**src/rtl/end_banner.sv**
```systemverilog
// End-of-game banner overlay. Slides a "WIN" or "LOSE" caption up from the
// bottom of the screen, holds it at its final row and optionally blinks it.
// The overlay colour is produced one clock after the pixel coordinate.
//
//   state | meaning
//   ------+-----------------------------------------------------------
//   IDLE  | no banner; waiting for win or lose
//   SLIDE | banner moving up one SLIDE_STEP per frame_tick
//   HOLD  | banner parked at ORIGIN_Y; blink phase toggles every
//         | BLINK_FRAMES frame_ticks (never, if BLINK_FRAMES is 0)
module end_banner #(
  parameter int          ORIGIN_X     = 256,
  parameter int          ORIGIN_Y     = 200,
  parameter int          SCALE        = 4,
  parameter int          SLIDE_STEP   = 8,
  parameter int          BLINK_FRAMES = 30,
  parameter logic [23:0] COLOR_WIN    = 24'hFFFFFF,
  parameter logic [23:0] COLOR_LOSE   = 24'hFF0000
) (
  input  logic        clk,
  input  logic        rst,
  input  logic [9:0]  x,
  input  logic [9:0]  y,
  input  logic        active_pixels,
  input  logic        frame_tick,
  input  logic        win,
  input  logic        lose,
  input  logic        clear,
  output logic [23:0] vga_color,
  output logic        overlay_on,
  output logic        banner_done
);

  localparam logic [1:0] IDLE  = 2'd0;
  localparam logic [1:0] SLIDE = 2'd1;
  localparam logic [1:0] HOLD  = 2'd2;

  localparam int SH = $clog2(SCALE);
  localparam int BW = (BLINK_FRAMES > 1) ? $clog2(BLINK_FRAMES) : 1;
  localparam logic [BW-1:0] BLINK_LAST = BW'((BLINK_FRAMES > 0) ? BLINK_FRAMES - 1 : 0);
  localparam logic [10:0] TOP_START = 11'd480;
  localparam logic [10:0] TOP_FINAL = 11'(ORIGIN_Y);

  logic [1:0]    r_state;
  logic          r_mode;     // 0 = WIN, 1 = LOSE
  logic [10:0]   r_top;
  logic [BW-1:0] r_cnt;
  logic          r_hid;      // blink phase: 1 = text hidden
  logic [23:0]   r_color;
  logic          r_overlay;
  logic          r_done;

  logic [1:0]    w_state_nx;
  logic          w_mode_nx;
  logic [10:0]   w_top_nx;
  logic [BW-1:0] w_cnt_nx;
  logic          w_hid_nx;
  logic [11:0]   w_dec;
  logic [10:0]   w_slid_top;

  // 5x7 font rows, top row in the most significant 5 bits, bit4 leftmost.
  function automatic logic [34:0] glyph_bits(input logic lose_mode, input logic [1:0] idx);
    logic [34:0] g;
    g = '0;
    case ({lose_mode, idx})
      3'b000: g = {5'h11, 5'h11, 5'h11, 5'h15, 5'h15, 5'h15, 5'h0A}; // W
      3'b001: g = {5'h0E, 5'h04, 5'h04, 5'h04, 5'h04, 5'h04, 5'h0E}; // I
      3'b010: g = {5'h11, 5'h19, 5'h15, 5'h13, 5'h11, 5'h11, 5'h11}; // N
      3'b100: g = {5'h10, 5'h10, 5'h10, 5'h10, 5'h10, 5'h10, 5'h1F}; // L
      3'b101: g = {5'h0E, 5'h11, 5'h11, 5'h11, 5'h11, 5'h11, 5'h0E}; // O
      3'b110: g = {5'h0F, 5'h10, 5'h10, 5'h0E, 5'h01, 5'h01, 5'h1E}; // S
      3'b111: g = {5'h1F, 5'h10, 5'h10, 5'h1E, 5'h10, 5'h10, 5'h1F}; // E
      default: g = '0;
    endcase
    return g;
  endfunction

  // Saturating upward step; the 12th bit catches a step larger than r_top.
  always_comb begin
    w_dec = {1'b0, r_top} - 12'(SLIDE_STEP);
    if (w_dec[11] || (w_dec[10:0] < TOP_FINAL)) w_slid_top = TOP_FINAL;
    else                                         w_slid_top = w_dec[10:0];
  end

  // Next-state logic for the FSM, mode, position and blink phase.
  always_comb begin
    w_state_nx = r_state;
    w_mode_nx  = r_mode;
    w_top_nx   = r_top;
    w_cnt_nx   = r_cnt;
    w_hid_nx   = r_hid;
    if (clear) begin
      w_state_nx = IDLE;
    end else begin
      case (r_state)
        IDLE: begin
          if (win || lose) begin
            w_state_nx = SLIDE;
            w_mode_nx  = ~win;
            w_top_nx   = TOP_START;
            w_cnt_nx   = '0;
            w_hid_nx   = 1'b0;
          end
        end
        SLIDE: begin
          if (r_top == TOP_FINAL) begin
            w_state_nx = HOLD;
            w_cnt_nx   = '0;
            w_hid_nx   = 1'b0;
          end else if (frame_tick) begin
            w_top_nx = w_slid_top;
          end
        end
        HOLD: begin
          if (frame_tick && (BLINK_FRAMES != 0)) begin
            if (r_cnt == BLINK_LAST) begin
              w_cnt_nx = '0;
              w_hid_nx = ~r_hid;
            end else begin
              w_cnt_nx = r_cnt + 1'b1;
            end
          end
        end
        default: w_state_nx = IDLE;
      endcase
    end
  end

  logic        w_left;
  logic        w_above;
  logic [10:0] w_dx;
  logic [10:0] w_dy;
  logic [10:0] w_gx;
  logic [10:0] w_gy;
  logic [10:0] w_glyph;
  logic [10:0] w_col;
  logic [10:0] w_nglyph;
  logic [34:0] w_gbits;
  logic [4:0]  w_rowbits;
  logic [4:0]  w_rowsh;
  logic        w_lit;

  // Map the screen coordinate onto a glyph pixel and look up the font bit.
  always_comb begin
    w_left    = {1'b0, x} < 11'(ORIGIN_X);
    w_above   = {1'b0, y} < r_top;
    w_dx      = {1'b0, x} - 11'(ORIGIN_X);
    w_dy      = {1'b0, y} - r_top;
    w_gx      = w_dx >> SH;
    w_gy      = w_dy >> SH;
    w_glyph   = w_gx / 11'd6;
    w_col     = w_gx % 11'd6;
    w_nglyph  = r_mode ? 11'd4 : 11'd3;
    w_gbits   = glyph_bits(r_mode, w_glyph[1:0]);
    w_rowbits = 5'(w_gbits >> (5 * (3'd6 - w_gy[2:0])));
    w_rowsh   = w_rowbits << w_col[2:0];
    w_lit     = active_pixels && (r_state != IDLE) && !r_hid && !w_left && !w_above
                && (w_glyph < w_nglyph) && (w_col < 11'd5) && (w_gy < 11'd7)
                && w_rowsh[4];
  end

  // Register state, outputs and the pixel colour; reset wins over everything.
  always_ff @(posedge clk) begin
    if (!rst) begin
      r_state   <= IDLE;
      r_mode    <= 1'b0;
      r_top     <= TOP_START;
      r_cnt     <= '0;
      r_hid     <= 1'b0;
      r_color   <= 24'h0;
      r_overlay <= 1'b0;
      r_done    <= 1'b0;
    end else begin
      r_state   <= w_state_nx;
      r_mode    <= w_mode_nx;
      r_top     <= w_top_nx;
      r_cnt     <= w_cnt_nx;
      r_hid     <= w_hid_nx;
      r_color   <= w_lit ? (r_mode ? COLOR_LOSE : COLOR_WIN) : 24'h0;
      r_overlay <= (w_state_nx != IDLE);
      r_done    <= (w_state_nx == HOLD);
    end
  end

  assign vga_color   = r_color;
  assign overlay_on  = r_overlay;
  assign banner_done = r_done;

endmodule

```
**config.mk**
```make
export PLATFORM = asap7
export DESIGN_NAME = end_banner
export DESIGN_NICKNAME = d
export VERILOG_FILES = /design/src/rtl/end_banner.sv
export SDC_FILE = /design/constraint.sdc
export NUM_CORES = 1
export LEC_CHECK = 0
export ABC_AREA = 1
export BUFFER_PORTS_ARGS = -buffer_cell BUFx2_ASAP7_75t_R
export CAP_MARGIN = 20
export CORE_ASPECT_RATIO = 0.75
export CORE_MARGIN = 1
export CORE_UTILIZATION = 55
export CORNER = BC
export CTS_CLUSTER_SIZE = 30
export DETAILED_ROUTE_END_ITERATION = 6
export GPL_ROUTABILITY_DRIVEN = 0
export PLACE_DENSITY = 0.87
export SETUP_SLACK_MARGIN = 2.0
export SKIP_CTS_REPAIR_TIMING = 1
export SYNTH_ARGS = -nofsm -noshare
export SYNTH_HDL_FRONTEND = slang
export SYNTH_SLANG_ARGS = --single-unit
```
**constraint.sdc**
```tcl
# times in ps, capacitances in fF
create_clock -name clk -period 565 [get_ports clk]
set_input_delay 0 -clock clk [delete_from_list [all_inputs] [get_ports clk]]
set_output_delay 0 -clock clk [all_outputs]
set_load 5 [all_outputs]
```
==> flow_summary_export.csv, run 1 <==
group,metric,value,unit
clocking,clock_latency,40,ps
placement,placedInstanceArea,50.5,µm²
worst_hold_path,min-delay-start,"win",
timing,final-setup-viol-count,0,
final_layout,final_cells,537,
logic_synthesis,synthAdderAreaFrac,0.00429,
timing,slew_viol_final,0,
detailed_routing,dr.first_iter.drc_count,49,
logic_synthesis,ys.flop_type,"DFFHQNx1",
global_route,grt_max_degree,17,
detailed_routing,dr.pass1.iters,4,
detailed_routing,dr_wl_m3,455,µm
final_layout,mostFrequentLayoutCells,"INVx1 (60), BUFx2 (54), OAI21x1 (51), NAND2x1 (45), AOI21x1 (40)",
timing,fin_setup_tns,0,ps
placement,place_inst,527,
worst_setup_path,crit_type,"reg2reg",
power_and_ir_drop,p_leak,32.4,nW
detailed_routing,drc,0,
detailed_routing,dr_wl_m4,130,µm
final_layout,final_common_cell,"INVx1",
placement,detailed_place_hpwl,829,µm
die,start_util,0.568,
die,placementRows,29,
timing,fin_crit_sh,0.719,
clocking,root_buffer,"BUFx4",
worst_setup_path,cp_max_fo,16,
placement,io_buffers,48,
worst_setup_path,worst_ep_arrival_time,434,ps
logic_synthesis,synthCells,452,
final_layout,syn_to_final_growth,8.00,%
detailed_routing,drt.antenna.violating_nets,0,
global_route,grt_overflow,0,
clocking,cts.sinks,20,
logic_synthesis,synthesis.area,47.6,µm²
worst_setup_path,r2r-start,"r_top[3]",
power_and_ir_drop,power,0.280,mW
global_route,grt_util_m4,0.0211,
detailed_routing,vias,3923,
global_route,grt_pass1_vias,3556,
logic_synthesis,netlist.area_leader.share,0.125,
final_layout,drive_above_1_share,0.292,
global_route,grt_usage,0.0954,
die,core,83.7,µm²
logic_synthesis,async_reset_ff_frac,0,
run_status,status,"finished, final reports clean",
detailed_routing,routedLengthm2,394,µm
worst_hold_path,hp-class,"in2reg",
timing,fin_crit,406,ps
logic_synthesis,synth_xor_area_frac,0.0641,
die,die_width,12.7,µm
timing,rsz0062_at_grt,"no",
timing,fin_skew,2.57,ps
detailed_routing,wl,994,µm
logic_synthesis,yosysTopAreaCell,"OAI21x1",
global_route,busiest_layer,"M2",
global_route,grtUsagem3,0.183,
power_and_ir_drop,p_per_area,5460,nW/µm²
logic_synthesis,synth_nets,480,
power_and_ir_drop,max-vdd-ir-drop,1500,µV
worst_setup_path,cp-startpoint,"r_top[3]",
clocking,htree_levels,1,
timing,max_freq,2460,MHz
clocking,cts_tree,"done",
logic_synthesis,synth-compound-area-share,0.353,
clocking,cts.clk_slew.worst_paths,17,ps
logic_synthesis,synth-simple-area-share,0.347,
logic_synthesis,ys_warn_count,1,
detailed_routing,wl_per_cell,1.85,µm
die,die_area,128,µm²
clocking,cts_made_buffers,3,
final_layout,diodes,0,
logic_synthesis,ys_ff_latch,20,
worst_setup_path,startpoint_type,"flop",
die,io_pins,53,
logic_synthesis,synthDistinctLibCells,33,
logic_synthesis,ys_seq_area_frac,0.123,
logic_synthesis,synth_comb_area_leader,"compound AO/OA/AOI/OAI gates",
final_layout,finish.instance_area,51.4,µm²
flow_run,cap_viol_max_count,0,
global_route,grt_pass1_wl,1.64,mm
clocking,clockBufferDepth,2,
die,die_h,10.1,µm
worst_setup_path,cp-end-kind,"flop",
worst_setup_path,required,593,ps
timing,finalHoldViolations,0,
detailed_routing,viasPerCell,7.31,
global_route,grtUsagem2,0.241,
timing,tightest_slew,114,ps
timing,slew_headroom,0.643,
logic_synthesis,synthTopCellsByArea,"OAI21x1 (13%), DFFHQNx1 (12%), AOI21x1 (9.8%)",
final_layout,finalNetCount,508,
logic_synthesis,synth_area_per_cell,0.105,µm²
[final cells by class]
type                       count  area [µm²]
timing repair buffer          55        4.02
multi-input combinational    336        36.5
clock buffer                   4       0.423
sequential                    20        5.83
inverter                      64        2.89
fill                         410        32.4
tap                           58        1.69
[report_power, final]
group          switching (mW)  internal, mW
clock                  0.0171        0.0170
sequential            0.00288        0.0549
combinational           0.119        0.0693
[routing by layer]
metal / vias up / share of wire
M7: - / 0
M6: 0 / 0
M5: 0 / 0.014
M4: 22 / 0.13
M3: 278 / 0.46
M2: 2078 / 0.40
M1: 1545 / -
[through the flow]
stage	setup WS [ps]	hold slack, ps	util
floorplan	191	3.05	-
finish	159	2.20	0.614
detailed placement	167	22.2	0.603
global route	150	3.72	0.614
global placement	171	22.3	0.603
CTS	164	-20.8	0.608
[worst paths after layout]
check / to / slack, ps / depth (start not counted)
hold / removal: r_mode / 2 / 4
setup / recovery: vga_color[15] / 159 / 13
setup reg to reg: vga_color[15] / 159 / 13
hold reg to reg: r_cnt[2] / 46 / 2
[worst max-delay path: stages (launching register included)]
cell and delay [ps]:
DFFHQNx1 55, NOR2x1 21, FAx1 42, BUFx3 22, XOR2x2 38, XOR2x2 53, INVx1 58, AO21x1 27
AND2x2 19, NOR2x1 10, OAI21x1 10, AOI21x1 11, OAI21x1 11, AOI211x1 12
[cell families (layout without fill, tap and decap cells)]
| logic type | count (synthesis) | count (layout) |
|---|---|---|
| AO/OA/AOI/OAI | 148 | 148 |
| XOR/XNOR | 19 | 19 |
| adder cells (fa/ha/maj) | 1 | 1 |
| buffers and inverters | 96 | 123 |
| flip-flops | 20 | 20 |
| AND/OR/NAND/NOR | 168 | 168 |
[synth_stat cells, drive strengths merged (8+ instances only)]
master / n
INV: 64
OAI21: 51
NAND2: 50
NOR2: 44
AOI21: 40
BUF: 32
AND3: 25
AO21: 24
AND2: 23
DFFHQN: 20
XOR2: 15
OA21: 12
NAND3: 9
OA211: 8
[flip-flops by register name (all words and copies together), names as in the netlist]
| signal | count |
|---|---|
| r_mode | 1 |
| r_top | 8 |
| r_hid | 1 |
| r_state | 2 |
| overlay_on | 1 |
| r_cnt | 5 |
| vga_color | 2 |
Note: power is estimated with default switching activity, not from simulation.
==> run 2, diff against run 1 <==
CORE_UTILIZATION = 53   (was 55)
PLACE_DENSITY = 0.88   (was 0.87)
clock period = 340 ps   (was 565 ps; I/O delays follow)
==> run 2 against run 1 <==
- register-to-register slack worse by 150 ps
- clock power is 59% higher
- critical path type unchanged
- worst hold slack better by 1.3 ps
- largest power group unchanged
==> flow_summary_export.csv, run 2 (synthesis gave the netlist of run 1 again) <==
group,metric,value,unit
timing,slew_headroom,0.719,
worst_hold_path,min-delay-start,"win",
die,core,88.4,µm²
final_layout,largest_reg_flops,8,
die,io_pins,53,
worst_setup_path,cp-end-kind,"flop",
detailed_routing,drt.antenna.violating_nets,0,
die,start_util,0.538,
worst_setup_path,cp_common_cell,"XOR2x2",
detailed_routing,wl_per_cell,1.84,µm
timing,tightest_slew,89.8,ps
clocking,root_buffer,"BUFx4",
worst_setup_path,regToRegSetupSlack,13,ps
timing,final-setup-viol-count,0,
worst_setup_path,r2r-start,"r_top[3]",
worst_hold_path,whs_endpoint,"r_mode",
timing,fin_crit,327,ps
global_route,grt_overflow,0,
die,placementRows,30,
worst_setup_path,slowest_stage,"DFFHQNx2",
final_layout,drive_above_1_share,0.337,
placement,io_buffers,48,
final_layout,final_cells,555,
timing,hold_slack,3.55,ps
final_layout,reg.largest.list,"r_top x8, r_cnt x5",
clocking,cts.sinks,20,
worst_setup_path,max_stage_delay,48,ps
detailed_routing,drc,0,
final_layout,seq_area,5.85,µm²
final_layout,fillerInstances,419,
placement,dp_slack,-31.4,ps
detailed_routing,dr.first_iter.drc_count,73,
power_and_ir_drop,p_per_area,9060,nW/µm²
detailed_routing,vias,3966,
worst_hold_path,hp-class,"in2reg",
final_layout,diodes,0,
global_route,grt_pass1_vias,3625,
die,die_h,10.2,µm
worst_setup_path,crit_path_cell_trace,"BUFx3 -> XOR2x2 -> NOR2x1 -> XOR2x2 -> XOR2x2 -> INVx3 -> AO21x1 -> AND2x2 -> NOR2x1 -> OAI21x1 -> AOI21x1 -> OAI21x1 -> AOI211x1",
clocking,clock_latency,40,ps
timing,slew_viol_final,0,
detailed_routing,dr.pass1.iters,3,
clocking,htree_levels,1,
power_and_ir_drop,p_leak,34.4,nW
final_layout,multi_input_area,36.9,µm²
global_route,grt_pass1_wl,1.66,mm
timing,fin_skew,2.36,ps
final_layout,syn_to_final_growth,12.2,%
die,die_area,132,µm²
worst_setup_path,cp_max_fo,14,
timing,max_freq,3050,MHz
placement,placedInstanceArea,52.2,µm²
clocking,cts.clk_slew.worst_paths,18,ps
die,die_width,12.9,µm
detailed_routing,wl,1.02,mm
worst_setup_path,regToRegEndpoint,"vga_color[15]",
worst_setup_path,required,368,ps
final_layout,mostFrequentLayoutCells,"INVx1 (54), BUFx2 (54), OAI21x1 (51), NAND2x1 (44), AOI21x1 (40)",
worst_setup_path,crit_type,"reg2reg",
detailed_routing,viasPerCell,7.15,
global_route,grt_usage,0.0951,
clocking,cts_tree,"done",
power_and_ir_drop,max-vdd-ir-drop,2820,µV
flow_run,cap_viol_max_count,0,
timing,fin_crit_sh,0.963,
clocking,clockBufferDepth,2,
timing,rsz0062_at_grt,"no",
worst_setup_path,startpoint_type,"flop",
timing,fin_setup_tns,0,ps
global_route,grt_max_degree,17,
final_layout,finish.instance_area,53.4,µm²
worst_setup_path,worst_ep_arrival_time,355,ps
run_status,status,"finished, final reports clean",
final_layout,finalNetCount,524,
clocking,cts_made_buffers,3,
worst_hold_path,hold_depth,4,
placement,detailed_place_hpwl,872,µm
timing,fin_ws,12.6,ps
final_layout,largest_register,"r_top",
timing,finalHoldViolations,0,
placement,place_inst,542,
worst_setup_path,rr_worst_depth,13,
==> run 2: stage by stage <==
stage | util | power (mW)
global placement | 0.591 | 0.420
detailed placement | 0.591 | 0.425
floorplan | - | 0.378
CTS | 0.595 | 0.476
global route | 0.604 | 0.498
finish | 0.604 | 0.483
==> run 2: worst max path at each step <==
stage          cells past startpoint            end  startpoint
6_report                          13  vga_color[15]    r_top[3]
5_1_grt                           13  vga_color[15]    r_top[3]
4_1_cts                           16  vga_color[15]    r_top[3]
3_5_place_dp                      16  vga_color[22]    r_top[3]
3_3_place_gp                      16  vga_color[22]    r_top[3]
2_1_floorplan                     16  vga_color[15]    r_top[3]
==> run 2: per-layer routing <==
layer,track usage,vias up,wire [µm]
M7,0,-,0
M6,0,0,0
M5,0.0130,2,16
M4,0.0258,18,162
M3,0.179,325,455
M2,0.242,2044,388
M1,-,1577,-
==> run 2: report_power, final <==
part           internal, mW  total [mW]  switching (mW)  leakage, nW
clock                0.0229      0.0542          0.0314        0.277
combinational         0.127       0.335           0.208         30.9
sequential           0.0912      0.0940         0.00283         3.19
total                 0.241       0.483           0.242         34.4
==> run 2: critical path, delay by kind of cell (launching register included) <==
family | cells | cell delay [ps]
flops | 1 | 48
buf+inv | 2 | 44
simple gates | 3 | 51
compound gates | 5 | 63
xor+xnor | 3 | 103
==> run 2: cell type report <==
type / count / area share
Clock buffer: 3 / 0.00574
Clock inverter: 1 / 0.00137
Inverter: 64 / 0.0560
Multi-Input combinational cell: 336 / 0.692
Sequential cell: 20 / 0.110
Tap cell: 60 / 0.0328
Timing Repair Buffer: 71 / 0.103
==> run 3, diff against run 2 <==
REMOVE_ABC_BUFFERS = 1   (was default)
==> run 3 against run 2 <==
- sequential cell count unchanged
- non-clock buffer count increased by 5
- count of clock-buffer cells in the layout increased by 1
- cell area decreased by 0.16%
- register-to-register slack about the same
- global-route usage about the same
==> flow_summary_export.csv, run 3 (synthesis gave the netlist of run 1 again) <==
group,metric,value,unit
clocking,clockBufferDepth,2,
final_layout,seq_area,5.83,µm²
detailed_routing,drc,0,
die,die_h,10.2,µm
final_layout,fillerInstances,472,
die,core,88.4,µm²
worst_setup_path,crit_end,"vga_color[15]",
global_route,grt_usage,0.0950,
timing,slew_headroom,0.751,
detailed_routing,wl_per_cell,1.81,µm
timing,fin_crit,327,ps
final_layout,largest_register,"r_top",
clocking,htree_levels,1,
detailed_routing,routedLengthm2,389,µm
worst_setup_path,regToRegSetupSlack,13,ps
worst_setup_path,crit_type,"reg2reg",
timing,tightest_slew,79.8,ps
worst_setup_path,r2r-start,"r_top[4]",
timing,slew_viol_final,0,
worst_setup_path,cp-end-kind,"flop",
power_and_ir_drop,p_leak,34.1,nW
clocking,root_buffer,"BUFx4",
worst_setup_path,startpoint_type,"flop",
final_layout,drive_above_1_share,0.324,
detailed_routing,viasPerCell,7.09,
worst_setup_path,cp-startpoint,"r_top[4]",
die,start_util,0.538,
clocking,cts.sinks,20,
timing,finalHoldViolations,0,
clocking,clock_latency,39,ps
timing,fin_skew,1.96,ps
global_route,grt_max_degree,17,
clocking,cts_tree,"done",
worst_setup_path,worst_ep_arrival_time,354,ps
final_layout,diodes,0,
detailed_routing,dr.first_iter.drc_count,70,
power_and_ir_drop,power,0.482,mW
final_layout,largest_reg_flops,8,
global_route,grt_pass1_vias,3623,
flow_run,cap_viol_max_count,0,
worst_setup_path,required,367,ps
worst_hold_path,hp-class,"in2reg",
worst_setup_path,cp_max_fo,14,
timing,final-setup-viol-count,0,
detailed_routing,vias,3970,
final_layout,finish.instance_area,53.3,µm²
die,io_pins,53,
detailed_routing,dr_wl_m3,474,µm
power_and_ir_drop,p_per_area,9050,nW/µm²
final_layout,mostFrequentLayoutCells,"INVx1 (59), BUFx2 (54), OAI21x1 (51), NAND2x1 (45), AOI21x1 (40)",
timing,rsz0062_at_grt,"no",
worst_setup_path,regToRegEndpoint,"vga_color[15]",
global_route,grt_pass1_wl,1.66,mm
detailed_routing,dr_wl_m4,133,µm
final_layout,reg.largest.list,"r_top x8, r_cnt x5",
final_layout,syn_to_final_growth,12.0,%
placement,detailed_place_hpwl,870,µm
placement,io_buffers,48,
die,die_area,132,µm²
final_layout,finalNetCount,529,
timing,fin_setup_tns,0,ps
detailed_routing,dr.pass1.iters,4,
placement,placedInstanceArea,52.3,µm²
timing,fin_crit_sh,0.960,
run_status,status,"finished, final reports clean",
final_layout,multi_input_area,36.5,µm²
worst_setup_path,rr_worst_depth,14,
detailed_routing,drt.antenna.violating_nets,0,
power_and_ir_drop,max-vdd-ir-drop,2580,µV
clocking,cts.clk_slew.worst_paths,18,ps
final_layout,final_common_cell,"INVx1",
die,placementRows,30,
global_route,grt_overflow,0,
worst_hold_path,hold_depth,4,
detailed_routing,wl,1.01,mm
die,die_width,12.9,µm
timing,max_freq,3060,MHz
clocking,cts_made_buffers,3,
## run 3: final cells by class
class / count / share of cell area
Multi-Input combinational cell: 336 / 0.685
Timing Repair Buffer: 76 / 0.110
Sequential cell: 20 / 0.109
Inverter: 64 / 0.0545
Tap cell: 60 / 0.0328
Clock buffer: 4 / 0.00794
## run 3: worst min path at each step
stage | to | startpoint
after floorplan | r_top[5] | rst
after global placement | r_top[5] | rst
after detailed placement | r_top[5] | rst
after CTS | r_top[5] | rst
after global routing | r_mode | win
final | r_mode | win
## run 3: routing by layer
metal / track usage / vias up / share of wire
M5: 0.00875 / 0 / 0.013
M7: 0 / - / 0
M3: 0.187 / 266 / 0.47
M2: 0.237 / 2100 / 0.38
M1: - / 1587 / -
M6: 0 / 0 / 0
M4: 0.0249 / 17 / 0.13
## run 3: power breakdown
| group | internal [mW] | leakage, nW | switching [mW] | total, mW |
|---|---|---|---|---|
| Combinational | 0.128 | 30.6 | 0.203 | 0.331 |
| Clock | 0.0283 | 0.315 | 0.0291 | 0.0574 |
| Sequential | 0.0912 | 3.14 | 0.00287 | 0.0941 |
| Total | 0.247 | 34.1 | 0.235 | 0.482 |
## run 3: critical path: stages (launching register included)
cell and delay, ps:
DFFHQNx1 48, INVx2 15, FAx1 45, BUFx3 23
XOR2x2 27, XOR2x2 31, INVx1 8, BUFx3 25
AO21x1 19, AND2x2 18, NOR2x1 10, OAI21x1 10
AOI21x1 10, OAI21x1 10, AOI211x1 11
## run 3: metrics by stage
step	util	std cells	setup WS, ps	hold WS, ps
after global placement	0.592	549	7.79	22.3
after global routing	0.603	560	4.13	2.00
final	0.603	560	13.5	2.24
after detailed placement	0.592	549	1.75	22.5
after CTS	0.597	553	3.47	-20.5
after floorplan	-	420	-64.6	-4.28
